==> src/rtl/rail_pwr_responder.sv <==
// Rail-side enable/power-good responder: drives the load switch, qualifies PG, latches faults.
// Outputs are registered from the next state (1-cycle latency from iEN; PG_DEBOUNCE+3 from raw PG).
module rail_pwr_responder #(
  parameter int unsigned RAMP_TIMEOUT_MS  = 20,
  parameter int unsigned PG_DEBOUNCE      = 4,
  parameter int unsigned OFF_DISCHARGE_MS = 10
) (
  input  logic       iClk,
  input  logic       iRst_n,
  input  logic       iTick_1ms,
  input  logic       iEN,
  input  logic       iPG_RAW,
  input  logic       iFault_Clear,
  output logic       oRail_EN,
  output logic       oDischarge_EN,
  output logic       oPWRGD,
  output logic       oFault,
  output logic [1:0] oFault_Code,
  output logic [2:0] oState
);

  typedef enum logic [2:0] {
    ST_OFF    = 3'd0,
    ST_RAMP   = 3'd1,
    ST_ON     = 3'd2,
    ST_DISCHG = 3'd3,
    ST_FAULT  = 3'd4
  } state_t;

  localparam logic [7:0]  DB_LIM   = 8'(PG_DEBOUNCE);
  localparam logic [15:0] RAMP_LIM = 16'(RAMP_TIMEOUT_MS);
  localparam logic [15:0] DIS_LIM  = 16'(OFF_DISCHARGE_MS);

  state_t      state;
  state_t      state_nxt;
  logic [1:0]  code_nxt;
  logic        pg_meta;
  logic        pg_s;
  logic        pg_filt;
  logic [7:0]  db_cnt;
  logic [15:0] ms_cnt;
  logic [15:0] ms_inc;

  always_ff @(posedge iClk) begin
    if (!iRst_n) begin
      pg_meta <= 1'b0;
      pg_s    <= 1'b0;
      pg_filt <= 1'b0;
      db_cnt  <= 8'd0;
    end else begin
      pg_meta <= iPG_RAW;
      pg_s    <= pg_meta;
      if (pg_s != pg_filt) begin
        if (db_cnt + 8'd1 >= DB_LIM) begin
          pg_filt <= pg_s;
          db_cnt  <= 8'd0;
        end else begin
          db_cnt  <= db_cnt + 8'd1;
        end
      end else begin
        db_cnt <= 8'd0;
      end
    end
  end

  // Tick-inclusive count so a limit is met on the edge that samples the final tick.
  assign ms_inc = (iTick_1ms && (ms_cnt != 16'hFFFF)) ? ms_cnt + 16'd1 : ms_cnt;

  always_comb begin
    state_nxt = ST_OFF;
    code_nxt  = 2'd0;
    case (state)
      ST_OFF: begin
        if (iEN && pg_filt) begin
          state_nxt = ST_FAULT;
          code_nxt  = 2'd3;
        end else if (iEN) begin
          state_nxt = ST_RAMP;
        end
      end
      ST_RAMP: begin
        if (!iEN) begin
          state_nxt = ST_DISCHG;
        end else if (pg_filt) begin
          state_nxt = ST_ON;
        end else if (ms_inc >= RAMP_LIM) begin
          state_nxt = ST_FAULT;
          code_nxt  = 2'd1;
        end else begin
          state_nxt = ST_RAMP;
        end
      end
      ST_ON: begin
        if (!iEN) begin
          state_nxt = ST_DISCHG;
        end else if (!pg_filt) begin
          state_nxt = ST_FAULT;
          code_nxt  = 2'd2;
        end else begin
          state_nxt = ST_ON;
        end
      end
      ST_DISCHG: begin
        // iEN is deliberately ignored: this is the enforced minimum off time.
        if ((ms_inc >= DIS_LIM) && !pg_filt) state_nxt = ST_OFF;
        else                                 state_nxt = ST_DISCHG;
      end
      ST_FAULT: begin
        if (iFault_Clear && !iEN) begin
          state_nxt = ST_OFF;
        end else begin
          state_nxt = ST_FAULT;
          code_nxt  = oFault_Code;
        end
      end
      default: state_nxt = ST_OFF;
    endcase
  end

  always_ff @(posedge iClk) begin
    if (!iRst_n) begin
      state         <= ST_OFF;
      ms_cnt        <= 16'd0;
      oRail_EN      <= 1'b0;
      oDischarge_EN <= 1'b0;
      oPWRGD        <= 1'b0;
      oFault        <= 1'b0;
      oFault_Code   <= 2'd0;
    end else begin
      state         <= state_nxt;
      ms_cnt        <= (state_nxt != state) ? 16'd0 : ms_inc;
      oRail_EN      <= (state_nxt == ST_RAMP) || (state_nxt == ST_ON);
      oDischarge_EN <= (state_nxt == ST_DISCHG) || (state_nxt == ST_FAULT);
      oPWRGD        <= (state_nxt == ST_ON);
      oFault        <= (state_nxt == ST_FAULT);
      oFault_Code   <= code_nxt;
    end
  end

  assign oState = state;

endmodule

==> config.mk <==
export PLATFORM = ihp-sg13g2
export DESIGN_NAME = rail_pwr_responder
export DESIGN_NICKNAME = d
export VERILOG_FILES = /design/src/rtl/rail_pwr_responder.sv
export SDC_FILE = /design/constraint.sdc
export NUM_CORES = 1
export LEC_CHECK = 0
export ABC_AREA = 1
export BUFFER_PORTS_ARGS = -buffer_cell sg13g2_buf_2
export CORE_MARGIN = 25
export CORE_UTILIZATION = 30
export CTS_CLUSTER_SIZE = 8
export DETAILED_ROUTE_END_ITERATION = 8
export PLACE_DENSITY = 0.57
export SLEW_MARGIN = 20
export SYNTH_ARGS = -nofsm -noshare
export SYNTH_HDL_FRONTEND = slang
export SYNTH_SLANG_ARGS = --single-unit
==> constraint.sdc <==
create_clock -name iClk -period 2.4 [get_ports iClk]
set_clock_uncertainty 0.2 [all_clocks]
set_input_delay 0.36 -clock iClk [delete_from_list [all_inputs] [get_ports iClk]]
set_output_delay 0.36 -clock iClk [all_outputs]
set_load 0.01 [all_outputs]
# After elaboration in Yosys (flattened, before gate mapping)
# Cells that the tools add are included.
# classes
add_sub_neg	2
n_lt_le_gt_ge	3
n_eq_ne	12
muxes	19
n_bitwise	2
n_reduce_logical	12
# ops
op	n
$mux 3	7
$add 16x1->16 const B	1
$ge 16x4->1 const B	1
$ge 16x5->1 const B	1
$mux 16	1
$ne 16x16->1 const B	1
$pmux 3 s5	1
$eq 3x2->1 const B	4
$mux 2	5
$add 8x1->8 const B	1
$ge 8x3->1 const B	1
$pmux 2 s4	1
$eq 3x1->1 const B	2
$eq 3x3->1 const B	2
$logic_and 1x1->1	4
$mux 1	4
$logic_not 3->1	1
$ne 3x3->1	1
$reduce_or 3->1	1
$logic_not 1->1	2
$logic_or 1x1->1	2
$ne 2x2->1 const B	1
$not 1->1	2
$reduce_and 2->1	1
2 further kinds	2
# word_totals
register_bits	36
in_bits	6
out_inout_bits	9
wordCells	61

# Depth between registers and ports, before layout
# Gate-level depths: netlist of run 1.
# logic_depth
word_depth	10
ltp_mapped	20
mapped_depth_nobuf	20

# Worst setup path before layout of run 1
# OpenSTA, ideal clock, no wires.
# synth_path
kind	input to register
start	in iTick_1ms
end	reg ms_cnt[10]
setup_ps	126
arrival_ps	1519
required_ps	2074
setup_slack_ps	555
cell_stages	13
n_path_buf	1
cell_sequence	inv_1 > nor4_1 > nand2_1 > xor2_1 > nand2_1 > nor2_2 > nand3_1 > nand2_1 > nand2_2 > nor2_2 > nor2_2 > buf_8 > nor3_2
# synth_between
elab_chain_len	9
elab_cells_between_ends	12
classes_between	order compare (2); eq/ne (1); mux (6); reduce/logical (3)
# synth_lines
item	line_no	source
start: declaration	10	input logic iTick_1ms,
$logic_and 1x1->1 *	67	assign ms_inc = (iTick_1ms && (ms_cnt != 16'hFFFF)) ? ms_cnt + 16'd1 : ms_cnt;
$mux 16 *	67	
$ge 16x5->1	86	end else if (ms_inc >= RAMP_LIM) begin
$mux 3	86	
$mux 3	84	end else if (pg_filt) begin
$mux 3	82	if (!iEN) begin
$pmux 3 s5	72	case (state)
$ne 3x3->1	131	ms_cnt <= (state_nxt != state) ? 16'd0 : ms_inc;
$reduce_or 2->1 (no line)	-	
end signal: assignment	131	
end: declaration	41	logic [15:0] ms_cnt;
# Every way passes the cells marked *; elsewhere a longest branch is shown, timed or not.
# A chain may end at the register's enable or synchronous reset.

# Worst setup path after layout of run 1
# layout_path
start	reg ms_cnt[6]
end	reg ms_cnt[0]
# layout_between
elab_chain_len	10
elab_cells_between_ends	14
classes_between	add/sub (1); order compare (2); eq/ne (2); mux (6); reduce/logical (3)
# layout_lines
item	line_no
branches (longest 2 deep; another with $add 16x1->16)	-
$mux 16 *	67
$ge 16x5->1	86
$mux 3	86
$mux 3	84
$mux 3	82
$pmux 3 s5	72
$ne 3x3->1	131
$reduce_or 2->1 (no line)	-
# Every way passes the cells marked *.

==> flow_summary.json, run 1 <==
{
  "worstPathArrival_ns": 2.00,
  "outcome": "completed",
  "layout_common_cells": "nand2_1 (41), inv_1 (40), dfrbpq_1 (35), tiehi (35), nor2_1 (18)",
  "clock-root-buffer": "buf_4",
  "tritoncts": "built",
  "p_per_area_nw_per_um2": 296.9,
  "finalCritPeriodShare_pct": 87.86,
  "n_antenna_cell": 0,
  "clkSinkCount": 35,
  "nWellTaps": 0,
  "fin_crit_ns": 2.109,
  "hold_viol": 0,
  "wl_mm": 4.870,
  "crit_type": "reg -> reg",
  "drv_fanout": 0,
  "rows": 28,
  "grt_max_degree": 9,
  "synth-seq-cells": 35,
  "finalSetupTns_ns": 0,
  "clk_latency_ns": 0.23,
  "path_cells": "nand2_2, nor2_2, nand2_2, inv_1, nand4_1, buf_2, xor2_1, nand2_1, nor2_1, nand2_1, nor2_2, nand3_1, nand2_1, nand2_2, nor2_2, nor2_2, buf_1, nor3_1",
  "synth_area_um2": 3456,
  "nets": 301,
  "grt_pass1_wl_mm": 8.143,
  "drv_cap": 0,
  "core-area_um2": 11280,
  "slew_headroom_pct": 90.23,
  "worst-slew-pin-transition_ns": 0.2451,
  "critPathMaxFanout": 8,
  "setup_viol": 0,
  "syn_avg_cell_area_um2": 15.16,
  "synth_compound_area_share_pct": 5.143,
  "endpoint_kind": "register",
  "ioPinCount": 15,
  "final_common_cell": "nand2_1",
  "yosys_warnings": 1,
  "die_x_um": 157.3,
  "cts_made_buffers": 9,
  "port-buffer-count": 14,
  "dp_hpwl_mm": 3.868,
  "postCtsHoldBufs": 0,
  "drv_slew": 0,
  "synth_ff_type": "dfrbpq_1",
  "postRouteAntennaNets": 0,
  "grt_use_total_pct": 3.002,
  "slowest_stage": "dfrbpq_1",
  "post_synth_num_cell_types": 28,
  "ys_seq_area_share_pct": 49.61,
  "synthXorXnorAreaFrac_pct": 5.039,
  "vias": 1441,
  "hp-class": "reg -> reg",
  "synth_comb_area_leader": "simple AND/OR/NAND/NOR gates",
  "gp_congestion": 0.4778,
  "drc": 0,
  "max_stage_delay_ns": 0.22,
  "required_ns": 2.29,
  "muxShareOfSynthArea_pct": 0,
  "fmax_mhz": 474.2,
  "synthSimpleGateAreaFrac_pct": 32.76,
  "drtIter0Drc": 51,
  "dieHeight_um": 157.3,
  "drive_above_1_share_pct": 19.13,
  "h-tree-depth": 3,
  "initial_core_util_pct": 30.65,
  "cpMostUsedCell": "nor2_2",
  "dieArea_um2": 24750,
  "dr.pass1.iters": 4,
  "n_fill_cell": 772,
  "antenna_found_initial": 0,
  "cts.clk_slew.worst_paths_ns": 0.04,
  "syn_inst": 228,
  "rsz0062_at_grt": "false",
  "post-route-util_pct": 35.71,
  "vias_per_cell": 4.836,
  "ir_worst_vdd_v": 0.002030,
  "area_growth_pct": 16.54,
  "wire_per_inst_um": 16.34,
  "grt_pass1_vias": 1502,
  "p_leak_nw": 459.8,
  "grt_overflow": 0,
  "cts_buffer_depth": 2,
  "crit_path_start_kind": "register"
}
cell usage after synthesis, types with 2 or more instances:
cell | count | area share (%)
nor3_1 | 14 | 3.7
nor3_2 | 11 | 5.2
nor2_2 | 7 | 2.2
nor2b_1 | 5 | 1.3
nand4_1 | 6 | 1.9
inv_1 | 35 | 5.5
xor2_1 | 5 | 2.1
nand3_1 | 5 | 1.3
o21ai_1 | 6 | 1.6
and2_1 | 2 | 0.52
dfrbpq_1 | 35 | 50
nand2_2 | 10 | 3.1
a21o_1 | 2 | 0.73
nor2_1 | 18 | 3.8
a21oi_1 | 8 | 2.1
xnor2_1 | 7 | 2.9
nand2_1 | 41 | 8.6
what timing repair did:
item / 4_1_cts / 5_1_grt
resized for setup: 0 / 0
setup buffers: 0 / 2
endpoints found under the setup margin: 0 / 5
where the power goes:
part / internal [W] / switching, W / total [W]
sequential: 0.000811 / 0.00000805 / 0.000819
clock: 0.000143 / 0.000138 / 0.000282
combinational: 0.0000321 / 0.0000626 / 0.0000948
total: 0.000986 / 0.000209 / 0.00120
logic make-up after synthesis:
logic type	count (synthesis)
xor+xnor	12
flops	35
simple gates	122
buf+inv	39
other cells	2
compound gates	18
area by class of cell:
| class | instances | area, um^2 | area share, % |
|---|---|---|---|
| Clock buffer | 9 | 130.6 | 3.243 |
| Clock inverter | 5 | 27.22 | 0.6757 |
| Inverter | 36 | 197.8 | 4.910 |
| Multi-Input combinational cell | 152 | 1484 | 36.85 |
| Sequential cell | 35 | 1715 | 42.57 |
| Tie cell | 41 | 297.6 | 7.387 |
| Timing Repair Buffer | 20 | 176.0 | 4.369 |
final timing paths:
path	from	end	depth (start not counted)	slack [ns]
max reg2reg	ms_cnt[6]	ms_cnt[0]	18	0.29
max	ms_cnt[6]	ms_cnt[0]	18	0.29
min	pg_meta	pg_s	2	0.06
min reg2reg	pg_meta	pg_s	2	0.06
worst max-delay path: cells and delay by family (launching register included):
family	cells	cell delay, ns
and+or+nand+nor	14	1.10
buffers and inverters	3	0.30
DFF	1	0.22
xor gates and xnor gates	1	0.14
layer usage:
layer   vias to the layer above  share of wire, %  global-route usage (%)  routed length (um)
Metal4                        0              0.70                       0                  34
Metal2                      586                56                   7.490                2717
Metal3                       10                43                   4.814                2118
Metal5                        -                 0                       0                   0
Metal1                      845                 -                       -                   -
flip-flops by register name, indices dropped and copies added (netlist names):
register / cells
oPWRGD: 1
oDischarge_EN: 1
oState: 2
pg_s: 1
oFault: 1
ms_cnt: 16
pg_meta: 1
pg_filt: 1
oRail_EN: 1
oFault_Code: 2
db_cnt: 8
per-stage QoR:
step | setup WS [ns] | total power, W | hold WS [ns] | std cells | instance area, um^2
2_1_floorplan | 0.5552 | 0.0008978 | 0.03883 | 267 | 3739
3_3_place_gp | 0.1413 | 0.0009230 | 0.04500 | 282 | 3854
3_5_place_dp | 0.1930 | 0.0009233 | 0.04806 | 282 | 3854
4_1_cts | 0.2142 | 0.001206 | 0.06085 | 296 | 4012
5_1_grt | 0.02526 | 0.001250 | 0.06481 | 298 | 4028
6_report | 0.2913 | 0.001196 | 0.05915 | 298 | 4028
Note: power is estimated with default switching activity, not from simulation.
==> inputs of run 2 (changes only) <==
CORE_UTILIZATION = 49   (was 30)
GPL_TIMING_DRIVEN = 0   (was unset)
PLACE_DENSITY = 0.8   (was 0.57)
==> flow_summary.json, run 2 (synthesis gave the netlist of run 1 again) <==
{
  "min_from": "db_cnt[0]",
  "hp-class": "reg -> reg",
  "metal3_usage_pct": 6.219,
  "slew_headroom_pct": 88.97,
  "cts_buffer_depth": 2,
  "finalCritPeriodShare_pct": 91.88,
  "drtIter0Drc": 95,
  "slowest_stage": "nor4_1",
  "fin_crit_ns": 2.205,
  "h-tree-depth": 3,
  "cts_made_buffers": 9,
  "crit_path_start_kind": "register",
  "grt_use_metal2_pct": 10.66,
  "ir_worst_vdd_v": 0.003988,
  "clkSinkCount": 35,
  "regMostFlops": "ms_cnt",
  "dieHeight_um": 134.0,
  "grt_pass1_wl_mm": 8.085,
  "wl_mm": 4.889,
  "worstPathArrival_ns": 2.10,
  "vias_per_cell": 4.884,
  "critPathMaxFanout": 8,
  "p_per_area_nw_per_um2": 292.7,
  "antenna_found_initial": 0,
  "grt_max_degree": 9,
  "vias": 1480,
  "gp_congestion": 0.4653,
  "reg2reg_depth": 16,
  "p_total_w": 0.001199,
  "p_leak_nw": 173.9,
  "endpoint_kind": "register",
  "core-area_um2": 6630,
  "worst-slew-pin-transition_ns": 0.2766,
  "outcome": "completed",
  "clock-root-buffer": "buf_4",
  "setup_viol": 0,
  "cpMostUsedCell": "nor2_2",
  "final_common_cell": "nand2_1",
  "clk_latency_ns": 0.22,
  "hold_end": "db_cnt[0]",
  "layout_common_cells": "nand2_1 (41), inv_1 (40), dfrbpq_1 (35), tiehi (35), nor2_1 (18)",
  "min_delay_path_depth": 1,
  "dp_hpwl_mm": 3.727,
  "grt_use_total_pct": 4.092,
  "initial_core_util_pct": 52.13,
  "postRouteAntennaNets": 0,
  "reg_top3": "ms_cnt x16, db_cnt x8",
  "grt_pass1_vias": 1499,
  "crit_type": "reg -> reg",
  "hold_viol": 0,
  "die_x_um": 134.0,
  "tritoncts": "built",
  "wire_per_inst_um": 16.14,
  "rrSetupSlack_ns": 0.19,
  "drv_cap": 0,
  "reg2reg_to": "ms_cnt[13]",
  "grt_overflow": 0,
  "drv_slew": 0,
  "n_antenna_cell": 0,
  "nets": 306,
  "fmax_mhz": 453.5,
  "setup_ws_ns": 0.1948,
  "drc": 0,
  "path_cells": "nand2_2, nor2_2, inv_2, nor4_1, nand2_1, xor2_1, nand2_1, nor2_2, nand3_1, nand2_1, nand2_2, nor2_2, nor2_2, buf_8, buf_4, nor3_2",
  "max_stage_delay_ns": 0.25,
  "rows": 21,
  "dr.pass1.iters": 4,
  "largest_reg_flops": 16,
  "use_metal4_pct": 0,
  "area_growth_pct": 18.48,
  "drv_fanout": 0,
  "ioPinCount": 15,
  "nWellTaps": 0,
  "crit_family": "simple AND/OR/NAND/NOR gates",
  "crit_buf_inv": 3,
  "grt_busiest_layer": "Metal2",
  "port-buffer-count": 14,
  "cts.clk_slew.worst_paths_ns": 0.04,
  "finalSetupTns_ns": 0,
  "required_ns": 2.29,
  "drive_above_1_share_pct": 19.80,
  "regToRegStartpoint": "ms_cnt[2]",
  "place_ws_ns": 0.001134,
  "dieArea_um2": 17950
}
[run 2: worst max path at each step]
stage	from	end	slack [ns]	depth (start not counted)
floorplan	iTick_1ms	ms_cnt[10]	0.56	13
global placement	iTick_1ms	ms_cnt[14]	0.23	16
detailed placement	iTick_1ms	ms_cnt[13]	0.001	17
CTS	ms_cnt[6]	ms_cnt[13]	0.04	18
global route	ms_cnt[13]	ms_cnt[15]	-0.02	21
finish	ms_cnt[2]	ms_cnt[13]	0.19	16
[run 2: final cells by class]
cell class | instances | area (um^2)
buffer | 3 | 45.36
clock buffer | 9 | 130.6
clock inverter | 5 | 27.22
fill | 361 | 2535
inverter | 36 | 197.8
multi-input combinational | 152 | 1484
sequential | 35 | 1715
tie | 41 | 297.6
timing repair buffer | 22 | 197.8
[run 2: repair_timing]
action,4_1_cts,5_1_grt
setup endpoints to repair,0,8
resized for setup,0,3
setup buffers,0,6
hold buffers,0,0
[run 2: worst register-to-register path, delay by kind of cell, from the launching register on]
kind / cells / stage delay [ns]
xor+xnor: 1 / 0.16
flops: 1 / 0.21
simple gates: 12 / 1.25
buf+inv: 3 / 0.25
[run 2: per-stage QoR]
step / cells / util [%] / hold slack, ns / area, um^2
finish: 303 / 61.77 / 0.06853 / 4095
global route: 303 / 61.77 / 0.06293 / 4095
CTS: 297 / 60.92 / 0.07140 / 4039
detailed placement: 283 / 58.54 / 0.05975 / 3881
global placement: 281 / 58.32 / 0.04607 / 3866
floorplan: 267 / - / 0.03883 / 3739
[run 2: metal layers]
| layer | up-vias | wire, um |
|---|---|---|
| Metal1 | 853 | - |
| Metal2 | 599 | 2851 |
| Metal3 | 28 | 1929 |
| Metal4 | 0 | 108 |
| Metal5 | - | 0 |
[run 2: power by group]
group / switching, W / total, W / internal, W
combinational: 0.0000648 / 0.000103 / 0.0000381
clock: 0.000133 / 0.000276 / 0.000143
sequential: 0.00000821 / 0.000819 / 0.000811
total: 0.000206 / 0.00120 / 0.000992
